--- src/rtl/vga_pkg.sv ---
// Shared constants and types for the VGA framebuffer path (scheduler and timing generator).
package vga_pkg;

   localparam int H_WORDS_DEF    = 640;
   localparam int V_LINES_DEF    = 480;
   localparam int FB_ADDR_W      = 19;
   localparam int FB_DATA_W      = 16;
   localparam int STARVE_MAX_DEF = 64;
   localparam int LB_IDX_W       = 10;

   // 640x480@60Hz timing, shared with the timing generator
   localparam int H_VISIBLE = 640;
   localparam int H_FRONT   = 16;
   localparam int H_SYNC    = 96;
   localparam int H_BACK    = 48;
   localparam int V_VISIBLE = 480;
   localparam int V_FRONT   = 10;
   localparam int V_SYNC    = 2;
   localparam int V_BACK    = 33;

   typedef enum logic [1:0] {
      IDLE  = 2'd0,
      FETCH = 2'd1,
      DRAIN = 2'd2
   } state_t;

endpackage

--- src/rtl/vga_fb_addr_gen.sv ---
// Line fetch address generator: latches the line base, walks the word index and flags the last word.
module vga_fb_addr_gen
   import vga_pkg::*;
#(
   parameter int H_WORDS = H_WORDS_DEF,
   parameter int ADDR_W  = FB_ADDR_W
)(
   input  logic                clk_i,
   input  logic                reset_ni,
   input  logic                i_load,
   input  logic [LB_IDX_W-1:0] i_line,
   input  logic                i_adv,
   output logic [LB_IDX_W-1:0] o_idx,
   output logic [ADDR_W-1:0]   o_addr,
   output logic                o_last
);

   logic [ADDR_W-1:0]   r_base;
   logic [LB_IDX_W-1:0] r_idx;

   always_ff @(posedge clk_i or negedge reset_ni) begin
      if (!reset_ni) begin
         r_base <= '0;
         r_idx  <= '0;
      end else if (i_load) begin
         r_base <= ADDR_W'(i_line) * ADDR_W'(H_WORDS);
         r_idx  <= '0;
      end else if (i_adv && !o_last) begin
         r_idx <= r_idx + 1'b1;
      end
   end

   // Index saturates on the last word so it can never run past the line
   assign o_last = (r_idx == LB_IDX_W'(H_WORDS - 1));
   assign o_idx  = r_idx;
   assign o_addr = r_base + ADDR_W'(r_idx);

endmodule

--- src/rtl/vga_fb_scheduler.sv ---
// Single-port framebuffer arbiter: line prefetch has priority, the pixel writer takes idle cycles.
// Build option VGA_FB_STARVE_GUARD_EN lets a long-waiting writer steal one fetch cycle.
//
//   state | meaning
//   IDLE  | no fetch; writer may be granted
//   FETCH | one RAM read per cycle, base+idx
//   DRAIN | last line-buffer write; writer may be granted
module vga_fb_scheduler
   import vga_pkg::*;
#(
   parameter int H_WORDS    = H_WORDS_DEF,
   parameter int V_LINES    = V_LINES_DEF,
   parameter int ADDR_W     = FB_ADDR_W,
   parameter int DATA_W     = FB_DATA_W,
   parameter int STARVE_MAX = STARVE_MAX_DEF
)(
   input  logic                clk_i,
   input  logic                reset_ni,
   input  logic                fetch_start_i,
   input  logic [LB_IDX_W-1:0] fetch_line_i,
   output logic                fetch_busy_o,
   output logic                overrun_o,
   output logic                lb_we_o,
   output logic [LB_IDX_W-1:0] lb_addr_o,
   output logic [DATA_W-1:0]   lb_wdata_o,
   input  logic                wr_valid_i,
   output logic                wr_ready_o,
   input  logic [ADDR_W-1:0]   wr_addr_i,
   input  logic [DATA_W-1:0]   wr_data_i,
   output logic                mem_en_o,
   output logic                mem_we_o,
   output logic [ADDR_W-1:0]   mem_addr_o,
   output logic [DATA_W-1:0]   mem_wdata_o,
   input  logic [DATA_W-1:0]   mem_rdata_i
);

   state_t              r_state;
   state_t              w_state_nxt;
   logic                w_start_ok;
   logic                w_issue;
   logic                w_load;
   logic                w_steal;
   logic                w_grant;
   logic                r_active;
   logic                r_lb_we;
   logic [LB_IDX_W-1:0] r_lb_addr;
   logic [LB_IDX_W-1:0] w_idx;
   logic [ADDR_W-1:0]   w_rd_addr;
   logic                w_last;

   vga_fb_addr_gen #(
      .H_WORDS (H_WORDS),
      .ADDR_W  (ADDR_W)
   ) u_addr_gen (
      .clk_i    (clk_i),
      .reset_ni (reset_ni),
      .i_load   (w_load),
      .i_line   (fetch_line_i),
      .i_adv    (w_issue),
      .o_idx    (w_idx),
      .o_addr   (w_rd_addr),
      .o_last   (w_last)
   );

   assign w_start_ok = (r_state == IDLE) && fetch_start_i &&
                       (fetch_line_i < LB_IDX_W'(V_LINES));

   always_ff @(posedge clk_i or negedge reset_ni) begin
      if (!reset_ni) r_state <= IDLE;
      else           r_state <= w_state_nxt;
   end

   always_comb begin
      w_state_nxt = r_state;
      w_issue     = 1'b0;
      w_load      = 1'b0;
      unique case (r_state)
         IDLE: begin
            if (w_start_ok) begin
               w_state_nxt = FETCH;
               w_load      = 1'b1;
            end
         end
         FETCH: begin
            if (!w_steal) begin
               w_issue = 1'b1;
               if (w_last) w_state_nxt = DRAIN;
            end
         end
         DRAIN:   w_state_nxt = IDLE;
         default: w_state_nxt = IDLE;
      endcase
   end

`ifdef VGA_FB_STARVE_GUARD_EN
   localparam int WAIT_W = $clog2(STARVE_MAX + 1);
   logic [WAIT_W-1:0] r_wait;

   always_ff @(posedge clk_i or negedge reset_ni) begin
      if (!reset_ni) begin
         r_wait <= '0;
      end else if (w_grant) begin
         r_wait <= '0;
      end else if (wr_valid_i && !wr_ready_o && (r_wait < WAIT_W'(STARVE_MAX))) begin
         r_wait <= r_wait + 1'b1;
      end
   end

   assign w_steal = (r_state == FETCH) && wr_valid_i && (r_wait >= WAIT_W'(STARVE_MAX));
`else
   logic w_unused_cfg;
   assign w_unused_cfg = ^STARVE_MAX;
   assign w_steal      = 1'b0;
`endif

   // r_active keeps the combinational grant low while reset is held
   always_ff @(posedge clk_i or negedge reset_ni) begin
      if (!reset_ni) r_active <= 1'b0;
      else           r_active <= 1'b1;
   end

   assign wr_ready_o = r_active &&
                       (((r_state == IDLE) && !w_start_ok) || (r_state == DRAIN) || w_steal);
   assign w_grant    = wr_valid_i && wr_ready_o;

   always_comb begin
      mem_en_o    = 1'b0;
      mem_we_o    = 1'b0;
      mem_addr_o  = '0;
      mem_wdata_o = '0;
      if (w_issue) begin
         mem_en_o   = 1'b1;
         mem_addr_o = w_rd_addr;
      end else if (w_grant) begin
         mem_en_o    = 1'b1;
         mem_we_o    = 1'b1;
         mem_addr_o  = wr_addr_i;
         mem_wdata_o = wr_data_i;
      end
   end

   always_ff @(posedge clk_i or negedge reset_ni) begin
      if (!reset_ni) begin
         r_lb_we   <= 1'b0;
         r_lb_addr <= '0;
      end else begin
         r_lb_we <= w_issue;
         if (w_issue) r_lb_addr <= w_idx;
      end
   end

   assign fetch_busy_o = (r_state != IDLE);
   assign overrun_o    = fetch_start_i && (r_state != IDLE);
   assign lb_we_o      = r_lb_we;
   assign lb_addr_o    = r_lb_addr;
   assign lb_wdata_o   = r_lb_we ? mem_rdata_i : '0;

endmodule
--- config.mk ---
export PLATFORM = ihp-sg13g2
export DESIGN_NAME = vga_fb_scheduler
export DESIGN_NICKNAME = d
export VERILOG_FILES = /design/src/rtl/vga_pkg.sv /design/src/rtl/vga_fb_addr_gen.sv /design/src/rtl/vga_fb_scheduler.sv
export SDC_FILE = /design/constraint.sdc
export NUM_CORES = 1
export LEC_CHECK = 0
export BUFFER_PORTS_ARGS = -buffer_cell sg13g2_buf_4
export CORE_UTILIZATION = 45
export DETAILED_ROUTE_END_ITERATION = 10
export GPL_TIMING_DRIVEN = 1
export PLACE_DENSITY = 0.78
export SLEW_MARGIN = 20
export SYNTH_ARGS = -nofsm -noshare
export SYNTH_HDL_FRONTEND = slang
export SYNTH_SLANG_ARGS = --single-unit
--- constraint.sdc ---
create_clock -name clk_i -period 1.18 [get_ports clk_i]
set_input_delay 0.177 -clock clk_i [delete_from_list [all_inputs] [get_ports clk_i]]
set_output_delay 0.177 -clock clk_i [all_outputs]
set_load 0.005 [all_outputs]
==> flow_summary.toml, run 1 <==
[global_routing]
grt_first_pass_wirelength_mm = 21.29
first_global_vias = 3057
grt_max_degree = 9
antenna_found_initial = 0
groute.usage.overall = 0.09718
grt.overflow.total = 0

[layout]
multiInputGateArea_sq_mm = 0.002772
layout_nets = 630
finish.cell_count_without_fillers = 567
antenna-diode-count = 0
syn2layout_area_growth_pct = 61.58
layout.cells.most_common_list = "sg13g2_buf_4, sg13g2_buf_1, sg13g2_o21ai_1"
layout_commonest_cell = "sg13g2_buf_4"
num-fill-cells = 468
finalInstanceArea_sq_mm = 0.007898
seqCellArea_sq_mm = 0.001771
drive_above_1_share = 0.3369

[clock_network]
cts_hold_buf = 0
path_clk_slew_ps = 50
insertion_delay_of_the_later_clocked_pin_in_the_worst_skew_pair_ps = 220
clk_root_buffer_cell = "sg13g2_buf_4"
clock_tree.htree_level_count = 3
cts_tree = "built"
num_cts_buffers = 9
clock_tree.buffer_depth = 2
clock_sinks = 36

[power]
vdd_drop_max_mv = 7.191
power.leakage_nw = 249.1
p_per_area_mw_per_mm2 = 675.9
design_power_total_mw = 5.339

[worst_hold_path]
min-delay-path-class = "in2async"

[critical_path]
critical_path.endpoint = "mem_addr_o[15]"
critical_path_class = "reg2out"
start_kind = "flop"
ff2ff_setup_slack_ps = 20
worst_ep_arrival_time_ps = 1520
timing.critical_path.from = "u_addr_gen.r_base[8]$_DFFE_PN0P_"
critical_path.max_fanout = 6
end_kind = "output pin"
r2r_end = "u_addr_gen.o_idx[6]$_DFFE_PN0P_"
r2r-start = "r_state[0]$_DFFE_PN0P_"
depth_of_the_worst_register_to_register_path = 8
cp_data_required_time_ps = 1000

[logic_synthesis]
synth.top_cells.by_area = "sg13g2_dfrbpq_1, sg13g2_and2_1, sg13g2_o21ai_1, sg13g2_nand2_1, sg13g2_xnor2_1"
synth.lib_cells_used.distinct = 32
synth_cells = 350
synth_top_cell_area_share = 0.3608
most_instantiated_flip_flop_cell_in_the_synthesis_netlist = "sg13g2_dfrbpq_1"
seq_area_frac_synth = 0.3608
syn-mean-instance-area_sq_um = 13.97
yosys_register_bits = 36
synth.net_count = 415
synthesis.area_sq_mm = 0.004888
synth_top_cell_by_area = "sg13g2_dfrbpq_1"
synth_warnings = 1

[sta]
post-route-worst-setup-slack_ps = -517.1
final_hold_viol_count = 0
timing_worst_slew_pin_value_ps = 229.7
min_period_over_period = 1.438
tightest_slew_margin_relative_to_the_limit = 0.9084
timing_max_transition_violations_final = 0
worst_clock_skew_ps = 9.606
pins_over_their_fanout_limit = 0
grt_setup_unrepaired = "yes"
total_of_endpoints_with_negative_setup_slack_in_the_final_report = 37
clock.fmax_mhz = 589.2
post_layout_min_period_ps = 1697
final_tns_setup_ps = -9272

[route]
drt_first_pass_iters = 4
drt_wl_total_mm = 15.08
route.detailed.vias_per_inst = 5.702
detail-route-antenna-nets = 0
detail_route.iter0.violations = 286
route.vias.total = 3233
detail_route.drc_violations = 0
routedWlPerCell_um = 26.59

[die]
std_cell_rows = 27
fp.dieH_um = 139.2
design.portCount = 132
dieWidth_um = 139.2
die_area_sq_mm = 0.01938
floorplan.initialDensity = 0.4619
core_area_sq_mm = 0.01058
n_tap_cell = 0

[placement]
place_hpwl_mm = 11.18
dp.cells = 541
io_buffer_count = 131
gp_congestion = 0.5793
detailed_place.area_sq_mm = 0.007207

[status]
violations = "setup timing"
result_of_the_run = "finished with violations"

[job]
drv_cap = 0
[synthesized netlist by cell type (4+ instances only)]
cell type	n
sg13g2_a21oi_1	12
sg13g2_a22oi_1	12
sg13g2_and2_1	37
sg13g2_buf_1	14
sg13g2_buf_2	4
sg13g2_buf_8	6
sg13g2_dfrbpq_1	36
sg13g2_inv_1	19
sg13g2_mux2_1	10
sg13g2_nand2_1	42
sg13g2_nand2b_1	9
sg13g2_nand3_1	13
sg13g2_nand4_1	6
sg13g2_nor2_1	26
sg13g2_nor2b_1	4
sg13g2_nor3_1	4
sg13g2_o21ai_1	37
sg13g2_xnor2_1	19
sg13g2_xor2_1	16
[registers in the layout (all words and copies together), names as in the netlist]
signal / flops
u_addr_gen.r_base: 12
u_addr_gen.o_idx: 10
r_active: 1
r_state: 2
lb_we_o: 1
lb_addr_o: 10
[through the flow]
step / hold WS, ps / utilization / setup slack (ps)
after floorplan: 270.2 / - / 9.533
after global placement: 274.5 / 0.6811 / -170.5
after detailed placement: 282.0 / 0.6811 / -229.8
after CTS: 156.5 / 0.7270 / -337.1
after global routing: 148.7 / 0.7464 / -612.0
final: 167.6 / 0.7464 / -517.1
[logic make-up (layout without fill, tap and decap cells)]
| logic type | Yosys count | in the layout | synth area share |
|---|---|---|---|
| AO/OA/AOI/OAI | 66 | 66 | 0.1321 |
| XOR/XNOR | 35 | 35 | 0.1039 |
| buffers and inverters | 45 | 262 | 0.08427 |
| flip-flops | 36 | 36 | 0.3608 |
| multiplexers | 10 | 10 | 0.03712 |
| other | 1 | 1 | 0.001485 |
| AND/OR/NAND/NOR | 157 | 157 | 0.2803 |
[layer usage]
layer	routed length, um	global-route usage	vias up
Metal1	-	-	1627
Metal2	8580	0.2648	1499
Metal3	5913	0.1391	105
Metal4	570	0.0009648	2
Metal5	12	0	-
[final cells by class]
type,instances,share of cell area
repair buffers,230,0.3915
tie cells,1,0.0009189
flip-flops and latches,36,0.2242
inverters,19,0.01309
multi-input cells,268,0.3510
clock buffers,9,0.01654
clock inverters,4,0.002757
[power by group]
group,switching (mW),internal [mW]
Combinational,1.02,1.31
Sequential,0.203,2.22
Clock,0.297,0.290
Total,1.52,3.82
[worst min-delay path by stage]
stage | from | endpoint
3_3_place_gp | lb_addr_o[3]$_DFFE_PN0P_ | lb_addr_o[3]$_DFFE_PN0P_
3_5_place_dp | lb_addr_o[3]$_DFFE_PN0P_ | lb_addr_o[3]$_DFFE_PN0P_
2_1_floorplan | reset_ni | lb_addr_o[0]$_DFFE_PN0P_
5_1_grt | reset_ni | lb_addr_o[5]$_DFFE_PN0P_
6_report | reset_ni | lb_addr_o[5]$_DFFE_PN0P_
4_1_cts | reset_ni | lb_addr_o[5]$_DFFE_PN0P_
[critical path, stage by stage (launching register included)]
cell,delay [ps]
sg13g2_dfrbpq_2,210
sg13g2_a22oi_1,110
sg13g2_or3_1,200
sg13g2_a21oi_2,150
sg13g2_nand4_1,210
sg13g2_xor2_1,170
sg13g2_o21ai_1,140
sg13g2_buf_4,120
[repair_timing]
item	4_1_cts	5_1_grt
setup endpoints to repair	42	46
hold endpoints to repair	0	0
resized for setup	37	30
cloned	0	0
pin swaps	42	9
setup buffers	9	6
No activity file was read; power rests on OpenSTA's default activity.
==> inputs of run 2 (changes only) <==
--- a/config.mk
+++ b/config.mk
@@ -10,6 +10,7 @@
 export DETAILED_ROUTE_END_ITERATION = 10
 export GPL_TIMING_DRIVEN = 1
 export PLACE_DENSITY = 0.78
+export REMOVE_ABC_BUFFERS = 1
 export SLEW_MARGIN = 20
 export SYNTH_ARGS = -nofsm -noshare
 export SYNTH_HDL_FRONTEND = slang
==> run 2 against run 1 <==
Clock skew is 1.2 ps lower. Register-to-register slack worse by 90 ps. Critical path type unchanged. Sequential share of layout area is 0.067 points lower. Highest routed layer unchanged. Utilization is 0.22 points higher. Sequential power hardly changed. Largest cell class unchanged. The run still ends with setup timing unresolved.
==> flow_summary.toml, run 2 (synthesized netlist as in run 1, its figures left out) <==
[status]
result_of_the_run = "finished with violations"
violations = "setup timing"

[power]
design_power_total_mw = 5.271
vdd_drop_max_mv = 8.382
p_per_area_mw_per_mm2 = 665.4
power.leakage_nw = 246.3

[die]
floorplan.initialDensity = 0.4619
fp.dieH_um = 139.2
design.portCount = 132
core_area_sq_mm = 0.01058
dieWidth_um = 139.2
n_tap_cell = 0
die_area_sq_mm = 0.01938
std_cell_rows = 27

[global_routing]
busiest_layer = "Metal2"
metal2_usage = 0.2465
globalRoutemetal4Util = 0.001206
groute.usage.overall = 0.09214
first_global_vias = 3083
grt_max_degree = 9
grt.overflow.total = 0
antenna_found_initial = 0
grt_first_pass_wirelength_mm = 20.51
gr-usage-metal3 = 0.1351

[layout]
antenna-diode-count = 0
num-fill-cells = 460
layout.cells.most_common_list = "sg13g2_buf_4, sg13g2_buf_1, sg13g2_o21ai_1"
finish.cell_count_without_fillers = 579
layout_commonest_cell = "sg13g2_buf_4"
largest_reg_flops = 12
top_register = "u_addr_gen.r_base"
seqCellArea_sq_mm = 0.001771
syn2layout_area_growth_pct = 62.06
layout_nets = 642
multiInputGateArea_sq_mm = 0.002789
drive_above_1_share = 0.3437

[critical_path]
critical_path.max_fanout = 6
cp_data_required_time_ps = 1000
worstPathBufferInverterCount = 2
start_kind = "flop"
path_cells = "a22oi_1 > or3_1 > a21oi_2 > buf_2 > nand2_2 > xor2_1 > o21ai_1 > buf_4"
worst_ep_arrival_time_ps = 1390
timing.critical_path.from = "u_addr_gen.o_idx[8]$_DFFE_PN0P_"
slowest_delay_ps = 210
r2r-start = "r_state[0]$_DFFE_PN0P_"
critPathSlowestCell = "sg13g2_dfrbpq_2"
critical_path_class = "reg2out"
depth_of_the_worst_register_to_register_path = 9
path_depth = 8
timing.critical_path.max_delay_family = "compound AO/OA/AOI/OAI gates"
end_kind = "output pin"

[sta]
post_layout_min_period_ps = 1566
min_period_over_period = 1.327
timing_max_transition_violations_final = 0
clock.fmax_mhz = 638.7
total_of_endpoints_with_negative_setup_slack_in_the_final_report = 43
timing_worst_slew_pin_value_ps = 270.7
grt_setup_unrepaired = "yes"
pins_over_their_fanout_limit = 0
final_hold_viol_count = 0
post-route-worst-setup-slack_ps = -385.8
tightest_slew_margin_relative_to_the_limit = 0.8920
worst_clock_skew_ps = 8.361

[worst_hold_path]
min-delay-path-class = "in2async"

[placement]
dp.cells = 547
io_buffer_count = 131
place_hpwl_mm = 10.93
gp_congestion = 0.5566

[clock_network]
cts_hold_buf = 0
clk_root_buffer_cell = "sg13g2_buf_4"
clock_tree.htree_level_count = 3
clock_sinks = 36
clock_tree.buffer_depth = 2
cts_tree = "built"
insertion_delay_of_the_later_clocked_pin_in_the_worst_skew_pair_ps = 220
path_clk_slew_ps = 40
num_cts_buffers = 9

[job]
drv_cap = 0

[route]
routedWlPerCell_um = 23.69
route.vias.total = 3176
detail-route-antenna-nets = 0
drt_wl_total_mm = 13.72
drt_first_pass_iters = 5
route.detailed.vias_per_inst = 5.485
detail_route.iter0.violations = 313
detail_route.drc_violations = 0
## run 2: cell types whose count changed in the layout (fill, tap and decap cells not counted), moves of 3 or more
cell / before / now
sg13g2_buf_8: 21 / 14
sg13g2_buf_1: 74 / 79
sg13g2_and2_1: 32 / 35
sg13g2_buf_4: 129 / 137
sg13g2_nand2_2: 8 / 11
sg13g2_and2_2: 5 / 2
sg13g2_buf_2: 10 / 17
sg13g2_nand2_1: 34 / 31
## run 2: cell type report
| cell class | count | share of cell area |
|---|---|---|
| repair buffers | 242 | 0.3910 |
| inverters | 19 | 0.01328 |
| multi-input cells | 268 | 0.3520 |
| flip-flops and latches | 36 | 0.2235 |
| clock buffers | 9 | 0.01649 |
| clock inverters | 4 | 0.002749 |
| tie cells | 1 | 0.0009162 |
## run 2: routing by layer
layer	vias to the layer above	routed length (um)
Metal3	117	5601
Metal1	1649	-
Metal2	1404	7501
Metal4	6	601
Metal5	-	12
## run 2: power breakdown
| group | total, mW | switching [mW] | internal (mW) |
|---|---|---|---|
| combinational | 2.28 | 0.961 | 1.32 |
| sequential | 2.42 | 0.197 | 2.22 |
| clock | 0.572 | 0.283 | 0.289 |
| total | 5.27 | 1.44 | 3.83 |
## run 2: metrics by stage
stage            util  area [sq um]  hold WS (ps)  worst slack, ps  TNS, ps
2_1_floorplan       -          4580         270.2           -451.5   -11420
3_3_place_gp   0.6797          7192         277.7           -190.0    -6413
4_1_cts        0.7320          7746         162.9           -340.6    -8517
6_report       0.7486          7922         166.9           -385.8    -9334
3_5_place_dp   0.6811          7207         285.9           -501.2   -11040
5_1_grt        0.7486          7922         154.3           -468.9   -12810
## run 2: worst paths after layout
| kind | to | slack [ps] |
|---|---|---|
| setup reg to reg | u_addr_gen.o_idx[8]$_DFFE_PN0P_ | -70 |
| setup / recovery | mem_addr_o[13] | -390 |
| min in group clk_i | u_addr_gen.r_base[8]$_DFFE_PN0P_ | 180 |
| hold reg to reg | u_addr_gen.r_base[18]$_DFFE_PN0P_ | 300 |
| hold / removal | u_addr_gen.o_idx[8]$_DFFE_PN0P_ | 170 |
| max in group asynchronous | u_addr_gen.r_base[17]$_DFFE_PN0P_ | 670 |
## run 2: timing repair
item	4_1_cts	5_1_grt
endpoints found under the setup margin	46	58
resized for setup	38	40
pin swaps	29	24
setup buffers	20	12
==> inputs of run 3 (changes only) <==
--- a/config.mk
+++ b/config.mk
@@ -9,7 +9,7 @@
 export CORE_UTILIZATION = 45
 export DETAILED_ROUTE_END_ITERATION = 10
 export GPL_TIMING_DRIVEN = 1
-export PLACE_DENSITY = 0.78
+export PLACE_DENSITY = 0.75
 export REMOVE_ABC_BUFFERS = 1
 export SLEW_MARGIN = 20
 export SYNTH_ARGS = -nofsm -noshare
==> constraint.sdc (replaced) <==
create_clock -name clk_i -period 1.5 [get_ports clk_i]
set_input_delay 0.225 -clock clk_i [delete_from_list [all_inputs] [get_ports clk_i]]
set_output_delay 0.225 -clock clk_i [all_outputs]
set_load 0.005 [all_outputs]
==> run 3 against run 2 <==
The run still ends with setup timing unresolved. Largest power group unchanged. Clock power down 24%. Total power down 25%. Worst setup slack better by 300 ps. Routed wire length down 8.1%. Cell count down 7.6%. Sequential share of layout area up 1.8 points. Critical endpoint is now mem_addr_o[18]. Die area unchanged. Highest routed layer is now Metal4. Clock skew down 3.9 ps. Worst hold slack better by 48 ps.
==> flow_summary.toml, run 3 (synthesized netlist as in run 1, its figures left out) <==
[status]
result_of_the_run = "finished with violations"
violations = "setup timing"

[layout]
drive_above_1_share = 0.3103
layout_nets = 598
top_register = "u_addr_gen.r_base"
largest_reg_flops = 12
syn2layout_area_growth_pct = 50.00
finalInstanceArea_sq_mm = 0.007332
antenna-diode-count = 0
layout.cells.most_common_list = "sg13g2_buf_4, sg13g2_buf_1, sg13g2_o21ai_1"
layout_commonest_cell = "sg13g2_buf_4"

[die]
floorplan.initialDensity = 0.4619
design.portCount = 132
std_cell_rows = 27
n_tap_cell = 0
dieWidth_um = 139.2
die_area_sq_mm = 0.01938
fp.dieH_um = 139.2
core_area_sq_mm = 0.01058

[route]
routedWlPerCell_um = 23.56
detail_route.iter0.violations = 165
drt_first_pass_iters = 4
route.detailed.vias_per_inst = 5.415
detail-route-antenna-nets = 0
drt_wl_total_mm = 12.60
route.vias.total = 2897
detail_route.drc_violations = 0

[critical_path]
r2r_end = "u_addr_gen.o_idx[6]$_DFFE_PN0P_"
worst_ep_arrival_time_ps = 1360
r2r-start = "u_addr_gen.o_idx[8]$_DFFE_PN0P_"
ff2ff_setup_slack_ps = 260
start_kind = "flop"
critical_path_class = "reg2out"
depth_of_the_worst_register_to_register_path = 8
end_kind = "output pin"
cp_data_required_time_ps = 1270
critical_path.max_fanout = 6

[sta]
final_hold_viol_count = 0
finalHoldWorstSlack_ps = 214.6
worst_clock_skew_ps = 4.443
total_of_endpoints_with_negative_setup_slack_in_the_final_report = 7
min_period_over_period = 1.058
post-route-worst-setup-slack_ps = -87.08
tightest_slew_margin_relative_to_the_limit = 0.8858
clock.fmax_mhz = 630.1
grt_setup_unrepaired = "yes"
timing_worst_slew_pin_value_ps = 286.4
post_layout_min_period_ps = 1587
final_tns_setup_ps = -376.2
pins_over_their_fanout_limit = 0
timing_max_transition_violations_final = 0

[clock_network]
path_clk_slew_ps = 40
clock_tree.htree_level_count = 3
cts_tree = "built"
clk_root_buffer_cell = "sg13g2_buf_4"
num_cts_buffers = 9
cts_hold_buf = 0
clock_tree.buffer_depth = 2
insertion_delay_of_the_later_clocked_pin_in_the_worst_skew_pair_ps = 220
clock_sinks = 36

[global_routing]
grt_max_degree = 9
grt_first_pass_wirelength_mm = 19.21
grt.overflow.total = 0
first_global_vias = 2854
groute.usage.overall = 0.08626
antenna_found_initial = 0

[power]
power.leakage_nw = 262.3
vdd_drop_max_mv = 6.375
p_per_area_mw_per_mm2 = 538.4
design_power_total_mw = 3.947

[placement]
gp_congestion = 0.5462
place_hpwl_mm = 10.59
io_buffer_count = 131
detailed_place.area_sq_mm = 0.006855

[job]
drv_cap = 0

[worst_hold_path]
min-delay-path-class = "in2async"
run 3: layer usage:
| metal | track usage | routed length, um | vias up |
|---|---|---|---|
| Metal3 | 0.1324 | 5477 | 60 |
| Metal2 | 0.2241 | 6905 | 1278 |
| Metal5 | 0 | 0 | - |
| Metal4 | 0 | 219 | 0 |
| Metal1 | - | - | 1559 |
run 3: stage by stage:
step,setup WS [ps],std cells,util
final,-87.08,535,0.6929
after global routing,-185.4,535,0.6929
after CTS,-57.53,525,0.6703
after detailed placement,-90.75,504,0.6478
after global placement,-3.983,504,0.6478
after floorplan,-131.5,324,-
run 3: repair_timing:
| item | CTS | global route |
|---|---|---|
| endpoints found under the setup margin | 35 | 35 |
| gates resized for setup | 10 | 25 |
| pin swaps | 11 | 29 |
| setup buffers | 8 | 11 |
run 3: worst max-delay path, cell delays in order, from the launching register on:
cell,delay [ps]
sg13g2_dfrbpq_2,210
sg13g2_a22oi_1,80
sg13g2_or3_1,170
sg13g2_a21oi_2,150
sg13g2_nand4_1,160
sg13g2_xor2_1,140
sg13g2_o21ai_1,120
sg13g2_buf_4,120
run 3: final cells by class:
class / instances / area (sq um)
Timing Repair Buffer: 198 / 2564
Fill cell: 531 / 3250
Multi-Input combinational cell: 268 / 2734
Inverter: 19 / 103.4
Clock inverter: 4 / 21.77
Sequential cell: 36 / 1771
Tie cell: 1 / 7.258
Clock buffer: 9 / 130.6
run 3: worst max path at each step:
stage          cells past startpoint                             from                               to
4_1_cts                            7  u_addr_gen.o_idx[8]$_DFFE_PN0P_                   mem_addr_o[15]
6_report                           7  u_addr_gen.o_idx[8]$_DFFE_PN0P_                   mem_addr_o[18]
3_5_place_dp                       8                  fetch_line_i[8]                   mem_wdata_o[2]
2_1_floorplan                      7           r_state[0]$_DFFE_PN0P_  u_addr_gen.o_idx[3]$_DFFE_PN0P_
3_3_place_gp                       8                  fetch_line_i[8]                  mem_wdata_o[11]
5_1_grt                            7  u_addr_gen.o_idx[8]$_DFFE_PN0P_                   mem_addr_o[18]
run 3: where the power goes:
part,switching [mW],internal [mW],total (mW)
clock network,0.207,0.227,0.435
logic,0.649,0.920,1.57
registers,0.194,1.75,1.94
